===== src/rtl/temporal_pkg.sv =====
// Shared types and helpers for the binary-to-temporal encoder.
package temporal_pkg;

    typedef enum logic [1:0] {
        IDLE = 2'd0,
        GRST = 2'd1,
        RUN  = 2'd2
    } state_e;

    typedef enum logic [1:0] {
        ENC_RISING  = 2'd0,
        ENC_FALLING = 2'd1,
        ENC_PULSE   = 2'd2
    } enc_mode_e;

    // Any value at or above the cycle width never fires; the cycle width itself is the canonical form.
    function automatic int unsigned inf_val(input int unsigned width);
        return width;
    endfunction

endpackage


===== src/rtl/gamma_counter.sv =====
// Tick counter for one gamma cycle: synchronous clear, count enable, registered last-tick flag.
module gamma_counter #(
    parameter int unsigned GAMMA_CYCLE_WIDTH = 16,
    parameter int unsigned VAL_W             = $clog2(GAMMA_CYCLE_WIDTH) + 1
) (
    input  logic             i_clk,
    input  logic             i_rst,
    input  logic             i_clr,
    input  logic             i_en,
    output logic [VAL_W-1:0] o_tick,
    output logic [VAL_W-1:0] o_tick_nxt,
    output logic             o_last
);

    localparam logic [VAL_W-1:0] PRE_LAST = VAL_W'(GAMMA_CYCLE_WIDTH - 2);

    logic [VAL_W-1:0] r_tick;
    logic [VAL_W-1:0] w_tick_nxt;
    logic             r_last;
    logic             w_last_nxt;

    always_comb begin
        w_tick_nxt = r_tick;
        if (i_clr) begin
            w_tick_nxt = '0;
        end else if (i_en) begin
            w_tick_nxt = r_tick + VAL_W'(1);
        end
    end

    // Flag is registered one tick early so the last-tick output comes straight from a flop.
    assign w_last_nxt = !i_clr && i_en && (r_tick == PRE_LAST);

    always_ff @(posedge i_clk or posedge i_rst) begin
        if (i_rst) begin
            r_tick <= '0;
            r_last <= 1'b0;
        end else begin
            r_tick <= w_tick_nxt;
            r_last <= w_last_nxt;
        end
    end

    assign o_tick     = r_tick;
    assign o_tick_nxt = w_tick_nxt;
    assign o_last     = r_last;

endmodule


===== src/rtl/temporal_encoder.sv =====
// Binary-to-temporal front end: one edge-encoded line per channel per gamma cycle,
// plus the gamma reset that clears the downstream comparator latches.
module temporal_encoder
    import temporal_pkg::*;
#(
    parameter int unsigned GAMMA_CYCLE_WIDTH = 16,
    parameter int unsigned PULSE_WIDTH       = 8,
    parameter int unsigned NUM_CH            = 2,
    parameter int unsigned MODE              = 0,
    parameter int unsigned VAL_W             = $clog2(GAMMA_CYCLE_WIDTH) + 1
) (
    input  logic                    clk,
    input  logic                    rst,
    input  logic                    in_valid,
    output logic                    in_ready,
    input  logic [NUM_CH*VAL_W-1:0] in_val,
    output logic                    gamma_rst,
    output logic [NUM_CH-1:0]       line,
    output logic [VAL_W-1:0]        tick,
    output logic                    cycle_done
);

    localparam enc_mode_e        ENC      = enc_mode_e'(MODE[1:0]);
    localparam logic [VAL_W-1:0] INF      = VAL_W'(inf_val(GAMMA_CYCLE_WIDTH));
    localparam logic             IDLE_LVL = (ENC == ENC_FALLING);

    state_e                  r_state;
    state_e                  w_state_nxt;
    logic                    r_grst;
    logic [NUM_CH*VAL_W-1:0] r_val;
    logic [NUM_CH-1:0]       r_line;
    logic [NUM_CH-1:0]       w_line_nxt;
    logic [VAL_W-1:0]        w_tick;
    logic [VAL_W-1:0]        w_tick_nxt;
    logic                    w_last;
    logic                    w_accept;
    logic                    w_run_nxt;

    assign in_ready = !rst && ((r_state == IDLE) || ((r_state == RUN) && w_last));
    assign w_accept = in_valid && in_ready;

    gamma_counter #(
        .GAMMA_CYCLE_WIDTH (GAMMA_CYCLE_WIDTH),
        .VAL_W             (VAL_W)
    ) u_gamma_counter (
        .i_clk      (clk),
        .i_rst      (rst),
        .i_clr      ((r_state != RUN) || w_last),
        .i_en       ((r_state == RUN) && !w_last),
        .o_tick     (w_tick),
        .o_tick_nxt (w_tick_nxt),
        .o_last     (w_last)
    );

    always_comb begin
        w_state_nxt = r_state;
        case (r_state)
            IDLE:    if (w_accept) w_state_nxt = GRST;
            GRST:    w_state_nxt = RUN;
            RUN:     if (w_last) w_state_nxt = w_accept ? GRST : IDLE;
            default: w_state_nxt = IDLE;
        endcase
    end

    assign w_run_nxt = (w_state_nxt == RUN);

    // Lines are computed from the upcoming state/tick so the registered line lines up with tick.
    for (genvar ch = 0; ch < NUM_CH; ch++) begin : gen_ch
        logic [VAL_W-1:0] w_v;
        logic [VAL_W-1:0] w_diff;
        logic             w_ge;
        logic             w_fire;

        assign w_v    = r_val[ch*VAL_W +: VAL_W];
        assign w_ge   = (w_tick_nxt >= w_v);
        assign w_diff = w_tick_nxt - w_v;
        assign w_fire = (ENC == ENC_PULSE) ? (w_ge && (32'(w_diff) < PULSE_WIDTH)) : w_ge;
        assign w_line_nxt[ch] = w_run_nxt ? (w_fire ^ IDLE_LVL) : IDLE_LVL;
    end

    always_ff @(posedge clk or posedge rst) begin
        if (rst) begin
            r_state <= IDLE;
            r_grst  <= 1'b0;
            r_val   <= {NUM_CH{INF}};
            r_line  <= {NUM_CH{IDLE_LVL}};
        end else begin
            r_state <= w_state_nxt;
            r_grst  <= (w_state_nxt == GRST);
            if (w_accept) begin
                r_val <= in_val;
            end
            r_line  <= w_line_nxt;
        end
    end

    assign gamma_rst  = rst || r_grst;
    assign line       = r_line;
    assign tick       = w_tick;
    assign cycle_done = w_last;

endmodule

===== config.mk =====
export PLATFORM = asap7
export DESIGN_NAME = temporal_encoder
export DESIGN_NICKNAME = d
export VERILOG_FILES = /design/src/rtl/temporal_pkg.sv /design/src/rtl/gamma_counter.sv /design/src/rtl/temporal_encoder.sv
export SDC_FILE = /design/constraint.sdc
export NUM_CORES = 1
export LEC_CHECK = 0
export BUFFER_PORTS_ARGS = -buffer_cell BUFx2_ASAP7_75t_R
export CAP_MARGIN = 5
export CORE_MARGIN = 0.75
export CORE_UTILIZATION = 45
export CORNER = TC
export CTS_BUF_LIST = BUFx4_ASAP7_75t_R BUFx8_ASAP7_75t_R
export CTS_CLUSTER_DIAMETER = 8
export DETAILED_ROUTE_END_ITERATION = 7
export PLACE_DENSITY_LB_ADDON = 0.2
export SYNTH_ARGS = -nofsm -noshare
export SYNTH_HDL_FRONTEND = slang
export SYNTH_SLANG_ARGS = --single-unit

===== constraint.sdc =====
# times in ps, capacitances in fF
create_clock -name clk -period 290 [get_ports clk]
set_input_delay 58 -clock clk [delete_from_list [all_inputs] [get_ports clk]]
set_output_delay 58 -clock clk [all_outputs]
set_load 5 [all_outputs]

### Word level (Yosys, flattened, before mapping)

Index checks and enable logic that the tools add are counted.

* output and inout port bits: 10
* register bits after elaboration: 21
* input port bits: 13

* muxes and demuxes: 8
* add/sub/neg operators: 1
* equality and inequality tests: 6
* reduce and logical (&&, ||, !) cells: 13
* order comparisons: 2

Operators by type and width (count)
* $ge 5x5->1: 2
* $mux 5: 2
* $logic_and 1x1->1: 6
* $pmux 2 s3: 1
* $add 5x1->5 const B: 1
* $eq 5x4->1 const B: 1
* $eq 2x1->1 const B: 2
* $eq 2x2->1 const B: 2
* $mux 2: 2
* $logic_not 1->1: 3
* $logic_or 1x1->1: 3
* $mux 1: 3
* $logic_not 2->1: 1
* $ne 2x2->1 const B: 1

### Logic depth before layout (Yosys ltp)

Gate-level depths: netlist (run 1).

* depth in word-level cells: 10
* depth in mapped cells: 6
* depth with buffers taken out: 5

### Modules after synthesis

From an unflattened synthesis (run 1), not the netlist that was laid out.

* cells, all modules: 114
* area, all modules: 15.907 um^2

Modules (own cells, without submodules)
* temporal_encoder: sequential area each 5.307 um^2, area an instance 11.518 um^2, instances 1, cells each 82
* gamma_counter: sequential area each 2.274 um^2, area an instance 4.389 um^2, instances 1, cells each 32

### Worst setup path after synthesis (run 1)

Ideal clock, no wire load.

* path type: in2reg
* from: input rst
* to: register r_val[0]
* library setup time: 18.8 ps
* data arrival time: 293.3 ps
* setup slack: -22.1 ps
* stages: 6
* cells stage by stage: INVx1 -> OA211x2 -> BUFx4f -> NAND2x2 -> BUFx4f -> OA21x2

* cells in the longest elaborated chain, start to end: 3

Ends and longest elaborated chain
* start, declared: RTL line temporal_encoder.sv:13 `input logic rst,`
* $logic_not 1->1 (no source line)
* $logic_and 1x1->1: RTL line temporal_encoder.sv:39 `assign in_ready = !rst && ((r_state == IDLE) || ((r_state == RUN) && w_last));`
* named net in_ready: RTL line temporal_encoder.sv:15 `output logic in_ready,`
* $logic_and 1x1->1: RTL line temporal_encoder.sv:40 `assign w_accept = in_valid && in_ready;`
* end signal, assigned: RTL line temporal_encoder.sv:85 `r_val <= {NUM_CH{INF}};`
* end signal, assigned: RTL line temporal_encoder.sv:91 `r_val <= in_val;`
* end, declared: RTL line temporal_encoder.sv:30 `logic [NUM_CH*VAL_W-1:0] r_val;`

The timed path passes the listed nets, and every way through them passes these cells.
A chain may end at the register's enable or synchronous reset.

### Worst setup path in the final report (run 1)

* from: register u_gamma_counter.r_last, in the netlist u_gamma_counter.o_last
* to: output in_ready

* cells in the longest elaborated chain, start to end: 3

Ends and longest elaborated chain
* start, declared: RTL line gamma_counter.sv:19 `logic r_last;`
* start signal, assigned: RTL line gamma_counter.sv:40 `r_last <= w_last_nxt;`
* $logic_and 1x1->1: RTL line temporal_encoder.sv:39
* $logic_or 1x1->1: RTL line temporal_encoder.sv:39
* $logic_and 1x1->1: RTL line temporal_encoder.sv:39
* end, declared: RTL line temporal_encoder.sv:15

No other way between the ends.

==> results of run 1 <==
[synthesized netlist by cell type (2+ instances only)]
master / count
DFFASRHQNx1: 20
INVx1: 16
OA21x2: 12
AO21x1: 9
NAND2x1: 8
AND2x2: 7
OA211x2: 3
XNOR2x2: 3
AO22x1: 2
AOI22x1: 2
BUFx4f: 2
OA31x2: 2
OR2x2: 2
OR4x1: 2
OR5x1: 2
[how the worst max path moves through the flow]
stage,from,endpoint,slack (ps),cells past startpoint
finish,u_gamma_counter.o_last$_DFF_PP0_,in_ready,9,3
global route,u_gamma_counter.o_last$_DFF_PP0_,in_ready,0.4,3
CTS,r_state[1]$_DFF_PP0_,in_ready,3,2
detailed placement,u_gamma_counter.o_tick[0]$_DFF_PP0_,line[1]$_DFF_PP0_,29,5
global placement,u_gamma_counter.o_tick[0]$_DFF_PP0_,line[1]$_DFF_PP0_,32,5
floorplan,rst,r_val[0]$_DFFE_PP0P_,24,6
[sequential cells by signal (all words and copies together) (netlist names)]
signal / count
r_state: 2
u_gamma_counter.o_last: 1
line: 2
u_gamma_counter.o_tick: 5
r_val: 10
[area by class of cell]
cell class	count	share of cell area, %
well taps	42	6.25
repair buffers	27	10.4
inverters	17	3.95
multi-input cells	60	33.7
clock buffers	4	2.46
tie cells	20	4.47
flip-flops and latches	20	38.7
[layer usage]
metal / wire length, um / share of wire [%]
M2: 98 / 37
M3: 137 / 52
M4: 17 / 6.5
M5: 9 / 3.4
M6: 0 / 0
M7: 0 / 0
[logic make-up (layout without fill, tap and decap cells)]
| family | Yosys count | in the layout |
|---|---|---|
| other | 1 | 20 |
| flip-flops | 20 | 20 |
| AND/OR/NAND/NOR | 26 | 26 |
| buffers and inverters | 21 | 48 |
| XOR/XNOR | 3 | 3 |
| AO/OA/AOI/OAI | 31 | 31 |
[power breakdown]
group	total (mW)	leakage [nW]	internal, mW	switching [mW]
Clock	0.0545	0.597	0.0302	0.0243
Combinational	0.154	9.42	0.0795	0.0747
Sequential	0.133	3.38	0.109	0.0237
[worst max-delay path: cells and delay by family (launching register included)]
family                 cells  cell delay, ps
AOI/OAI and AO/OA          1              44
DFF                        1              68
buffers and inverters      2              57
[metrics by stage]
stage | instance area (sq um) | utilization [%]
5_1_grt | 19.6 | 59.2
4_1_cts | 19.4 | 58.7
2_1_floorplan | 16.3 | -
6_report | 19.6 | 59.2
3_5_place_dp | 18.7 | 56.7
3_3_place_gp | 18.7 | 56.7
[repair_timing]
action / 4_1_cts / 5_1_grt
endpoints found under the setup margin: 1 / 1
endpoints found under the hold margin: 0 / 0
pin swaps: 0 / 0
setup buffers: 2 / 2
cloned: 0 / 0
[layout by cell type (no fill, tap or decap), drive strengths merged]
master,count
OR2,2
AO21,9
BUF,31
OA21,12
INV,17
AOI22,2
AND2,7
OR3,1
AND3,1
OAI21,1
AND5,2
AO22,2
OR4,2
OA211,3
NAND2,9
OR5,2
TIEHI,20
DFFASRHQN,20
XNOR2,3
OA31,2
==> results by group, run 1 <==
Setup path
  • CP Launch Type: register
  • Crit path max fanout: 7
  • Reg2Reg Depth: 5
  • Worst path required time: 232 ps
  • Crit-path cells: INVx2, OA211x2, BUFx2
  • CP Class: register to primary output
  • Reg2reg setup slack: 24 ps
  • WP data arrival: 223 ps
  • Critical Path Max Stage Delay: 68 ps
  • CP max stage cell: DFFASRHQNx1
  • Worst r2r dst: line[1]$_DFF_PP0_
  • Critical path capture point type: primary output
  • Worst r2r src: u_gamma_counter.o_tick[0]$_DFF_PP0_

Detailed routing
  • Starting DRC count in detailed routing: 27
  • Routed Antenna Nets: 0
  • Vias: 1,063
  • Initial DRT Pass Iterations: 2
  • Via-to-Cell Ratio: 5.59
  • Final Routed Wirelength: 262 um
  • Residual DRC: 0
  • Drt wl/cell: 1.38 um

Timing
  • Setup Total Neg Slack: 0 ps
  • Hold Vio Cnt, Final: 0
  • Slew headroom: 77.0%
  • Worst-Margin Slew: 73.7 ps
  • Skew final: 2.69 ps
  • Final setup viols: 0
  • Tcrit/Tclk final: 97.0%
  • Tmin final: 281 ps
  • Final WS setup: 8.59 ps
  • Peak Freq: 3550 MHz
  • Unrepaired setup endpoints after global routing: no
  • Final Hold Slack: 26.9 ps
  • Pins Over Slew Limit: 0

Place
  • Placed cells: 182
  • Routability cong.: 0.462
  • Pre-CTS setup slack: 29.4 ps
  • Count of buffers from port buffering: 22
  • Post-DP HPWL: 201 um

Status
  • Run status: finished, final reports clean

GRT
  • Most used routing layer: M2
  • Vias in the first global route: 1,003
  • M3 usage: 13.8%
  • GR M2 Demand/Resource: 14.1%
  • Gr ovfl total: 0
  • GR Layer Usage M4: 1.46%
  • Largest net degree at the start of global routing: 21
  • First-pass GRT wire length: 430 um
  • Tot GR Track Use: 6.45%

Logic synthesis
  • Post-synthesis async set-or-reset flop share: 100%
  • Sequential area share after synthesis: 49.1%
  • Simple-Gate Fraction of Synth Area: 17.2%
  • Yosys top cell area share: 49.1%
  • Compound-cell area share of the yosys netlist: 22.5%
  • Post-synth top area cell: DFFASRHQNx1
  • Distinct cells, synth: 25
  • Post-synth top flop: DFFASRHQNx1
  • Synth Area per Inst: 0.151 sq um
  • Synthesized area: 15.4 sq um
  • Largest family of logic cells by synthesized area: compound AO/OA/AOI/OAI gates
  • Synthesized flop and latch total: 20
  • Post-synthesis adder-cell area fraction: 0%
  • Ranking of synthesized cells by area: DFFASRHQNx1, OA21x2, AO21x1
  • Xor/xnor cell area share of the yosys netlist: 3.12%
  • Ys Warns: 1
  • Post-Synthesis Cells: 102

Flow run
  • Max-cap violations: 0

Finish
  • Net count, final: 162
  • N_diodes: 0
  • Filler cell count: 203
  • P&R area growth vs syn: 26.8%
  • Final cell count without fillers: 190
  • Area of the multi-input gates: 6.60 sq um
  • Sequential cell area: 7.58 sq um
  • Share of cells above drive strength 1: 43.2%

Hold path
  • Hold path depth: 2
  • Hold path start: in_val[0]
  • HP Class: primary input to register
  • Hold Path End: r_val[0]$_DFFE_PP0P_

Power
  • Leak: 13.4 nW
  • Total power: 0.341 mW
  • Pwr/cell area: 17,400 nW/um^2
  • Maximum resistive drop on vdd: 0.0119 V

Floorplan
  • Site Rows: 21
  • Initial core utilization: 46.7%
  • I/O pins: 23
  • Die area: 54.1 sq um
  • Die Height: 7.36 um
  • Core Region: 33.1 sq um
  • Die X: 7.36 um

Clock network
  • Num Clock Sinks: 20
  • Post-CTS Hold Buffers: 0
  • H-tree depth: 1
  • CTS tree: done
  • Post-CTS sizing: 0
  • Clock latency on the worst-skew pair: 51 ps
  • CTS root buffer: BUFx4
  • Clock Path Buffers: 2
  • Worst-path clk slew: 22 ps
  • TritonCTS Buffers: 3
Note: power is estimated with default switching activity, not from simulation.
==> run 2: changes to the inputs <==
--- a/config.mk
+++ b/config.mk
@@ -8,7 +8,7 @@
 export BUFFER_PORTS_ARGS = -buffer_cell BUFx2_ASAP7_75t_R
 export CAP_MARGIN = 5
 export CORE_MARGIN = 0.75
-export CORE_UTILIZATION = 45
+export CORE_UTILIZATION = 30
 export CORNER = TC
 export CTS_BUF_LIST = BUFx4_ASAP7_75t_R BUFx8_ASAP7_75t_R
 export CTS_CLUSTER_DIAMETER = 8
==> run 2 against run 1 <==
  * Total power grew 0.18%
  * Register-to-register slack about the same
  * Clock power rose by 2%
  * First-iteration DRC count decreased by 33%
  * Non-clock buffer count is the same
  * Sequential power is essentially flat
  * Routed wire length rose by 5.7%
  * Combinational power about the same
  * Largest cell class unchanged
==> results by group, run 2 (synthesis gave the netlist of run 1 again) <==
Timing
  • Tmin final: 283 ps (was 281 ps)
  • Setup Total Neg Slack: 0 ps (unchanged)
  • Tcrit/Tclk final: 97.7% (was 97.0%)
  • Pins Over Slew Limit: 0 (unchanged)
  • Final setup viols: 0 (unchanged)
  • Peak Freq: 3530 MHz (was 3550 MHz)
  • Skew final: 3.04 ps (was 2.69 ps)
  • Slew headroom: 76.1% (was 77.0%)
  • Hold Vio Cnt, Final: 0 (unchanged)
  • Worst-Margin Slew: 76.6 ps (was 73.7 ps)
  • Final WS setup: 6.76 ps (was 8.59 ps)
  • Unrepaired setup endpoints after global routing: no (unchanged)
  • Final Hold Slack: 25.7 ps (was 26.9 ps)

Setup path
  • CP Class: register to primary output (unchanged)
  • Crit path max fanout: 7 (unchanged)
  • Reg2Reg Depth: 5 (unchanged)
  • Critical path capture point type: primary output (unchanged)
  • CP max stage cell: DFFASRHQNx1 (unchanged)
  • Worst r2r src: u_gamma_counter.o_tick[0]$_DFF_PP0_ (unchanged)
  • Worst path required time: 232 ps (about the same)
  • CP Launch Type: register (unchanged)
  • Worst r2r dst: line[1]$_DFF_PP0_ (unchanged)
  • Crit-path cells: OA211x2, BUFx2 (was INVx2, OA211x2, BUFx2)
  • Critical Path Max Stage Delay: 82 ps (was 68 ps)
  • Reg2reg setup slack: 24 ps (about the same)
  • WP data arrival: 225 ps (was 223 ps)

Floorplan
  • Site Rows: 26 (was 21)
  • Die Height: 8.67 um (was 7.36 um)
  • Die area: 75.2 sq um (was 54.1 sq um)
  • Initial core utilization: 30.9% (was 46.7%)
  • I/O pins: 23 (unchanged)
  • Core Region: 50.0 sq um (was 33.1 sq um)
  • Die X: 8.67 um (was 7.36 um)

Detailed routing
  • Drt wl/cell: 1.39 um (was 1.38 um)
  • Via-to-Cell Ratio: 5.28 (was 5.59)
  • Vias: 1,056 (was 1,063)
  • Starting DRC count in detailed routing: 18 (was 27)
  • Residual DRC: 0 (unchanged)
  • Initial DRT Pass Iterations: 2 (unchanged)
  • Final Routed Wirelength: 277 um (was 262 um)
  • Routed Antenna Nets: 0 (unchanged)

Finish
  • Most frequent cells in the layout: BUFx2, DFFASRHQNx1, TIEHIx1 (unchanged)
  • Net count, final: 162 (unchanged)
  • Area of the multi-input gates: 6.60 sq um (unchanged)
  • Design Area, Final: 19.9 sq um (was 19.6 sq um)
  • Final core occ: 39.7% (was 59.2%)
  • Commonest non-fill, non-tap cell in the layout: BUFx2 (unchanged)
  • Share of cells above drive strength 1: 43.2% (unchanged)
  • Max FFs per register: 10 (unchanged)
  • Filler cell count: 264 (was 203)
  • Largest register by flop count: r_val (unchanged)
  • P&R area growth vs syn: 28.7% (was 26.8%)
  • Final cell count without fillers: 200 (was 190)
  • N_diodes: 0 (unchanged)
  • Sequential cell area: 7.58 sq um (unchanged)

GRT
  • Largest net degree at the start of global routing: 22 (was 21)
  • Gr ovfl total: 0 (unchanged)
  • Vias in the first global route: 1,048 (was 1,003)
  • GR M2 Demand/Resource: 10.9% (was 14.1%)
  • GR Layer Usage M4: 2.11% (was 1.46%)
  • Most used routing layer: M2 (unchanged)
  • Tot GR Track Use: 4.86% (was 6.45%)
  • First-pass GRT wire length: 462 um (was 430 um)
  • M3 usage: 9.33% (was 13.8%)

Clock network
  • Clock latency on the worst-skew pair: 52 ps (was 51 ps)
  • Num Clock Sinks: 20 (unchanged)
  • Post-CTS Hold Buffers: 0 (unchanged)
  • CTS root buffer: BUFx4 (unchanged)
  • Worst-path clk slew: 23 ps (was 22 ps)
  • TritonCTS Buffers: 3 (unchanged)
  • CTS tree: done (unchanged)
  • H-tree depth: 1 (unchanged)
  • Clock Path Buffers: 2 (unchanged)

Place
  • Pre-CTS setup slack: 28.2 ps (was 29.4 ps)
  • Routability cong.: 0.536 (was 0.462)
  • Post-DP HPWL: 211 um (was 201 um)
  • Count of buffers from port buffering: 22 (unchanged)
  • Area after DPL: 19.0 sq um (was 18.7 sq um)
  • Placed cells: 192 (was 182)

Power
  • Maximum resistive drop on vdd: 0.00348 V (was 0.0119 V)
  • Leak: 13.4 nW (unchanged)
  • Total power: 0.342 mW (was 0.341 mW)
  • Pwr/cell area: 17,200 nW/um^2 (was 17,400 nW/um^2)

Hold path
  • Hold Path End: r_val[5]$_DFFE_PP0P_ (was r_val[0]$_DFFE_PP0P_)
  • HP Class: primary input to register (unchanged)
  • Hold path start: in_val[5] (was in_val[0])
  • Hold path depth: 2 (unchanged)

Flow run
  • Max-cap violations: 0 (unchanged)

Status
  • Run status: finished, final reports clean (unchanged)
## run 2: layout make-up
type	instances	share of cell area, %
tap	52	7.63
inverter	17	3.89
tie	20	4.40
clock buffer	4	2.42
multi-input combinational	60	33.2
sequential	20	38.2
timing repair buffer	27	10.3
## run 2: power breakdown
| group | switching (mW) | internal [mW] | total [mW] |
|---|---|---|---|
| Combinational | 0.0728 | 0.0794 | 0.152 |
| Clock | 0.0251 | 0.0303 | 0.0554 |
| Sequential | 0.0254 | 0.109 | 0.134 |
## run 2: timing repair
item / CTS / global route
gates cloned: 0 / 0
resized for setup: 0 / 0
endpoints found under the hold margin: 0 / 0
setup buffers: 2 / 2
endpoints found under the setup margin: 1 / 1
## run 2: critical path: cells and delay by family, from the launching register on
family                 cells  cell delay, ps
DFF                        1              82
AOI/OAI and AO/OA          1              55
buffers and inverters      1              34
## run 2: metal layers
layer,share of wire [%],wire length [um]
M2,44,123
M7,0,0
M6,0,0
M3,47,129
M4,5.8,16
M5,2.9,8
## run 2: worst max-delay path by stage
stage	from	to	slack, ps	cells after the start
after floorplan	rst	r_val[0]$_DFFE_PP0P_	24	6
after global placement	u_gamma_counter.o_tick[0]$_DFF_PP0_	line[1]$_DFF_PP0_	31	5
after detailed placement	u_gamma_counter.o_tick[0]$_DFF_PP0_	line[1]$_DFF_PP0_	28	5
after CTS	r_state[1]$_DFF_PP0_	in_ready	3	2
after global routing	r_state[1]$_DFF_PP0_	in_ready	0.7	2
final	r_state[1]$_DFF_PP0_	in_ready	7	2
==> run 3: changes to the inputs <==
--- a/config.mk
+++ b/config.mk
@@ -7,6 +7,7 @@
 export LEC_CHECK = 0
 export BUFFER_PORTS_ARGS = -buffer_cell BUFx2_ASAP7_75t_R
 export CAP_MARGIN = 5
+export CORE_ASPECT_RATIO = 1.1
 export CORE_MARGIN = 0.75
 export CORE_UTILIZATION = 30
 export CORNER = TC
==> run 3 against run 2 <==
  * Critical path depth grew 1
  * Largest power group unchanged
  * Routed wire length fell by 0.36%
  * First-iteration DRC count shrank 11%
  * Highest routed layer unchanged
  * Die area hardly changed
  * Clock power decreased by 23%
==> results by group, run 3 (synthesis gave the netlist of run 1 again) <==
GRT
  • Vias in the first global route: 1,026 (was 1,048)
  • Gr ovfl total: 0 (unchanged)
  • Largest net degree at the start of global routing: 22 (unchanged)
  • Tot GR Track Use: 4.96% (was 4.86%)
  • First-pass GRT wire length: 453 um (was 462 um)

Floorplan
  • I/O pins: 23 (unchanged)
  • Die Height: 9.02 um (was 8.67 um)
  • Initial core utilization: 31.1% (was 30.9%)
  • Core Region: 49.6 sq um (was 50.0 sq um)
  • Die area: 75.3 sq um (was 75.2 sq um)
  • Die X: 8.34 um (was 8.67 um)
  • Site Rows: 27 (was 26)

Clock network
  • Worst-path clk slew: 22 ps (was 23 ps)
  • TritonCTS Buffers: 3 (unchanged)
  • CTS root buffer: BUFx4 (unchanged)
  • CTS tree: done (unchanged)
  • Clock latency on the worst-skew pair: 52 ps (about the same)
  • Clock Path Buffers: 2 (unchanged)
  • H-tree depth: 1 (unchanged)
  • Post-CTS Hold Buffers: 0 (unchanged)
  • Num Clock Sinks: 20 (unchanged)

Timing
  • Peak Freq: 3600 MHz (was 3530 MHz)
  • Tmin final: 278 ps (was 283 ps)
  • Skew final: 2.87 ps (was 3.04 ps)
  • Final setup viols: 0 (unchanged)
  • Setup Total Neg Slack: 0 ps (unchanged)
  • Hold Vio Cnt, Final: 0 (unchanged)
  • Pins Over Slew Limit: 0 (unchanged)
  • Slew headroom: 76.0% (was 76.1%)
  • Final Hold Slack: 26.6 ps (was 25.7 ps)
  • Tcrit/Tclk final: 95.9% (was 97.7%)
  • Worst-Margin Slew: 76.7 ps (was 76.6 ps)
  • Unrepaired setup endpoints after global routing: no (unchanged)

Power
  • Maximum resistive drop on vdd: 0.00268 V (was 0.00348 V)
  • Pwr/cell area: 16,600 nW/um^2 (was 17,200 nW/um^2)
  • Leak: 13.1 nW (was 13.4 nW)

Place
  • Routability cong.: 0.513 (was 0.536)
  • Post-DP HPWL: 214 um (was 211 um)
  • Count of buffers from port buffering: 22 (unchanged)

Status
  • Run status: finished, final reports clean (unchanged)

Detailed routing
  • M3 routed wirelength: 135 um (was 129 um)
  • Vias: 1,015 (was 1,056)
  • Final Routed Wirelength: 276 um (was 277 um)
  • Via-to-Cell Ratio: 5.05 (was 5.28)
  • Residual DRC: 0 (unchanged)
  • Drt wl/cell: 1.37 um (was 1.39 um)
  • Initial DRT Pass Iterations: 2 (unchanged)
  • Routed Antenna Nets: 0 (unchanged)
  • Starting DRC count in detailed routing: 16 (was 18)
  • M2 WL: 114 um (was 123 um)
  • M4 Wirelength: 11 um (was 16 um)

Finish
  • N_diodes: 0 (unchanged)
  • Net count, final: 162 (unchanged)
  • Largest register by flop count: r_val (unchanged)
  • Share of cells above drive strength 1: 42.9% (was 43.2%)
  • Most frequent cells in the layout: BUFx2, DFFASRHQNx1, TIEHIx1 (unchanged)
  • P&R area growth vs syn: 28.0% (was 28.7%)
  • Max FFs per register: 10 (unchanged)
  • Commonest non-fill, non-tap cell in the layout: BUFx2 (unchanged)

Setup path
  • Critical path capture point type: primary output (unchanged)
  • Crit path max fanout: 6 (was 7)
  • CP Class: register to primary output (unchanged)
  • Worst path required time: 232 ps (about the same)
  • WP data arrival: 220 ps (was 225 ps)
  • CP Launch Type: register (unchanged)

Hold path
  • HP Class: primary input to register (unchanged)

Flow run
  • Max-cap violations: 0 (unchanged)
==> run 3: changes by cell type in the layout (fill, tap and decap cells not counted), sizes merged <==
cell	previous run	this run
BUF	31	30
==> run 3: path summary, 6_finish.rpt <==
check                           depth (start not counted)                                start  slack (ps)                                to
max in group asynchronous                               3                                  rst         216              r_val[4]$_DFFE_PP1P_
worst max-delay path                                    3     u_gamma_counter.o_last$_DFF_PP0_          12                          in_ready
worst min register to register                          1  u_gamma_counter.o_tick[4]$_DFF_PP0_          71  u_gamma_counter.o_last$_DFF_PP0_
worst max register to register                          5  u_gamma_counter.o_tick[0]$_DFF_PP0_          24                 line[1]$_DFF_PP0_
worst min-delay path                                    2                            in_val[2]          27              r_val[2]$_DFFE_PP0P_
min in group asynchronous                               3                                  rst          30              r_val[0]$_DFFE_PP0P_
==> run 3: layer usage <==
metal / global-route usage, % / share of wire (%)
M2: 10.3 / 41
M3: 10.0 / 49
M4: 1.13 / 4.0
M5: 2.78 / 5.8
M6: 0 / 0
M7: 0 / 0
==> run 3: cell type report <==
class | count | area, sq um
inverters | 17 | 0.773
multi-input cells | 60 | 6.60
flip-flops and latches | 20 | 7.58
well taps | 54 | 1.57
repair buffers | 27 | 2.04
fillers | 275 | 29.8
clock buffers | 3 | 0.306
tie cells | 20 | 0.875
==> run 3: worst max-delay path: stages (launching register included) <==
cell	delay, ps
DFFASRHQNx1	74
INVx2	19
OA211x2	41
BUFx2	33
==> run 3: per-stage QoR <==
stage	std cells	setup slack, ps	area (sq um)	power [mW]	utilization [%]
after floorplan	121	23.6	16.3	0.267	-
after global placement	194	31.6	19.1	0.280	38.5
after detailed placement	194	28.0	19.1	0.282	38.5
after CTS	199	3.31	19.6	0.324	39.5
after global routing	201	3.96	19.8	0.342	39.8
final	201	11.9	19.8	0.328	39.8
==> run 3: where the power goes <==
part	switching (mW)	internal (mW)
Sequential	0.0246	0.109
Clock	0.0237	0.0189
Combinational	0.0727	0.0794
Total	0.121	0.207
==> run 3: what timing repair did <==
| action | 4_1_cts | 5_1_grt |
|---|---|---|
| hold endpoints to repair | 0 | 0 |
| resized for setup | 0 | 0 |
| setup endpoints to repair | 1 | 1 |
| setup buffers | 2 | 2 |
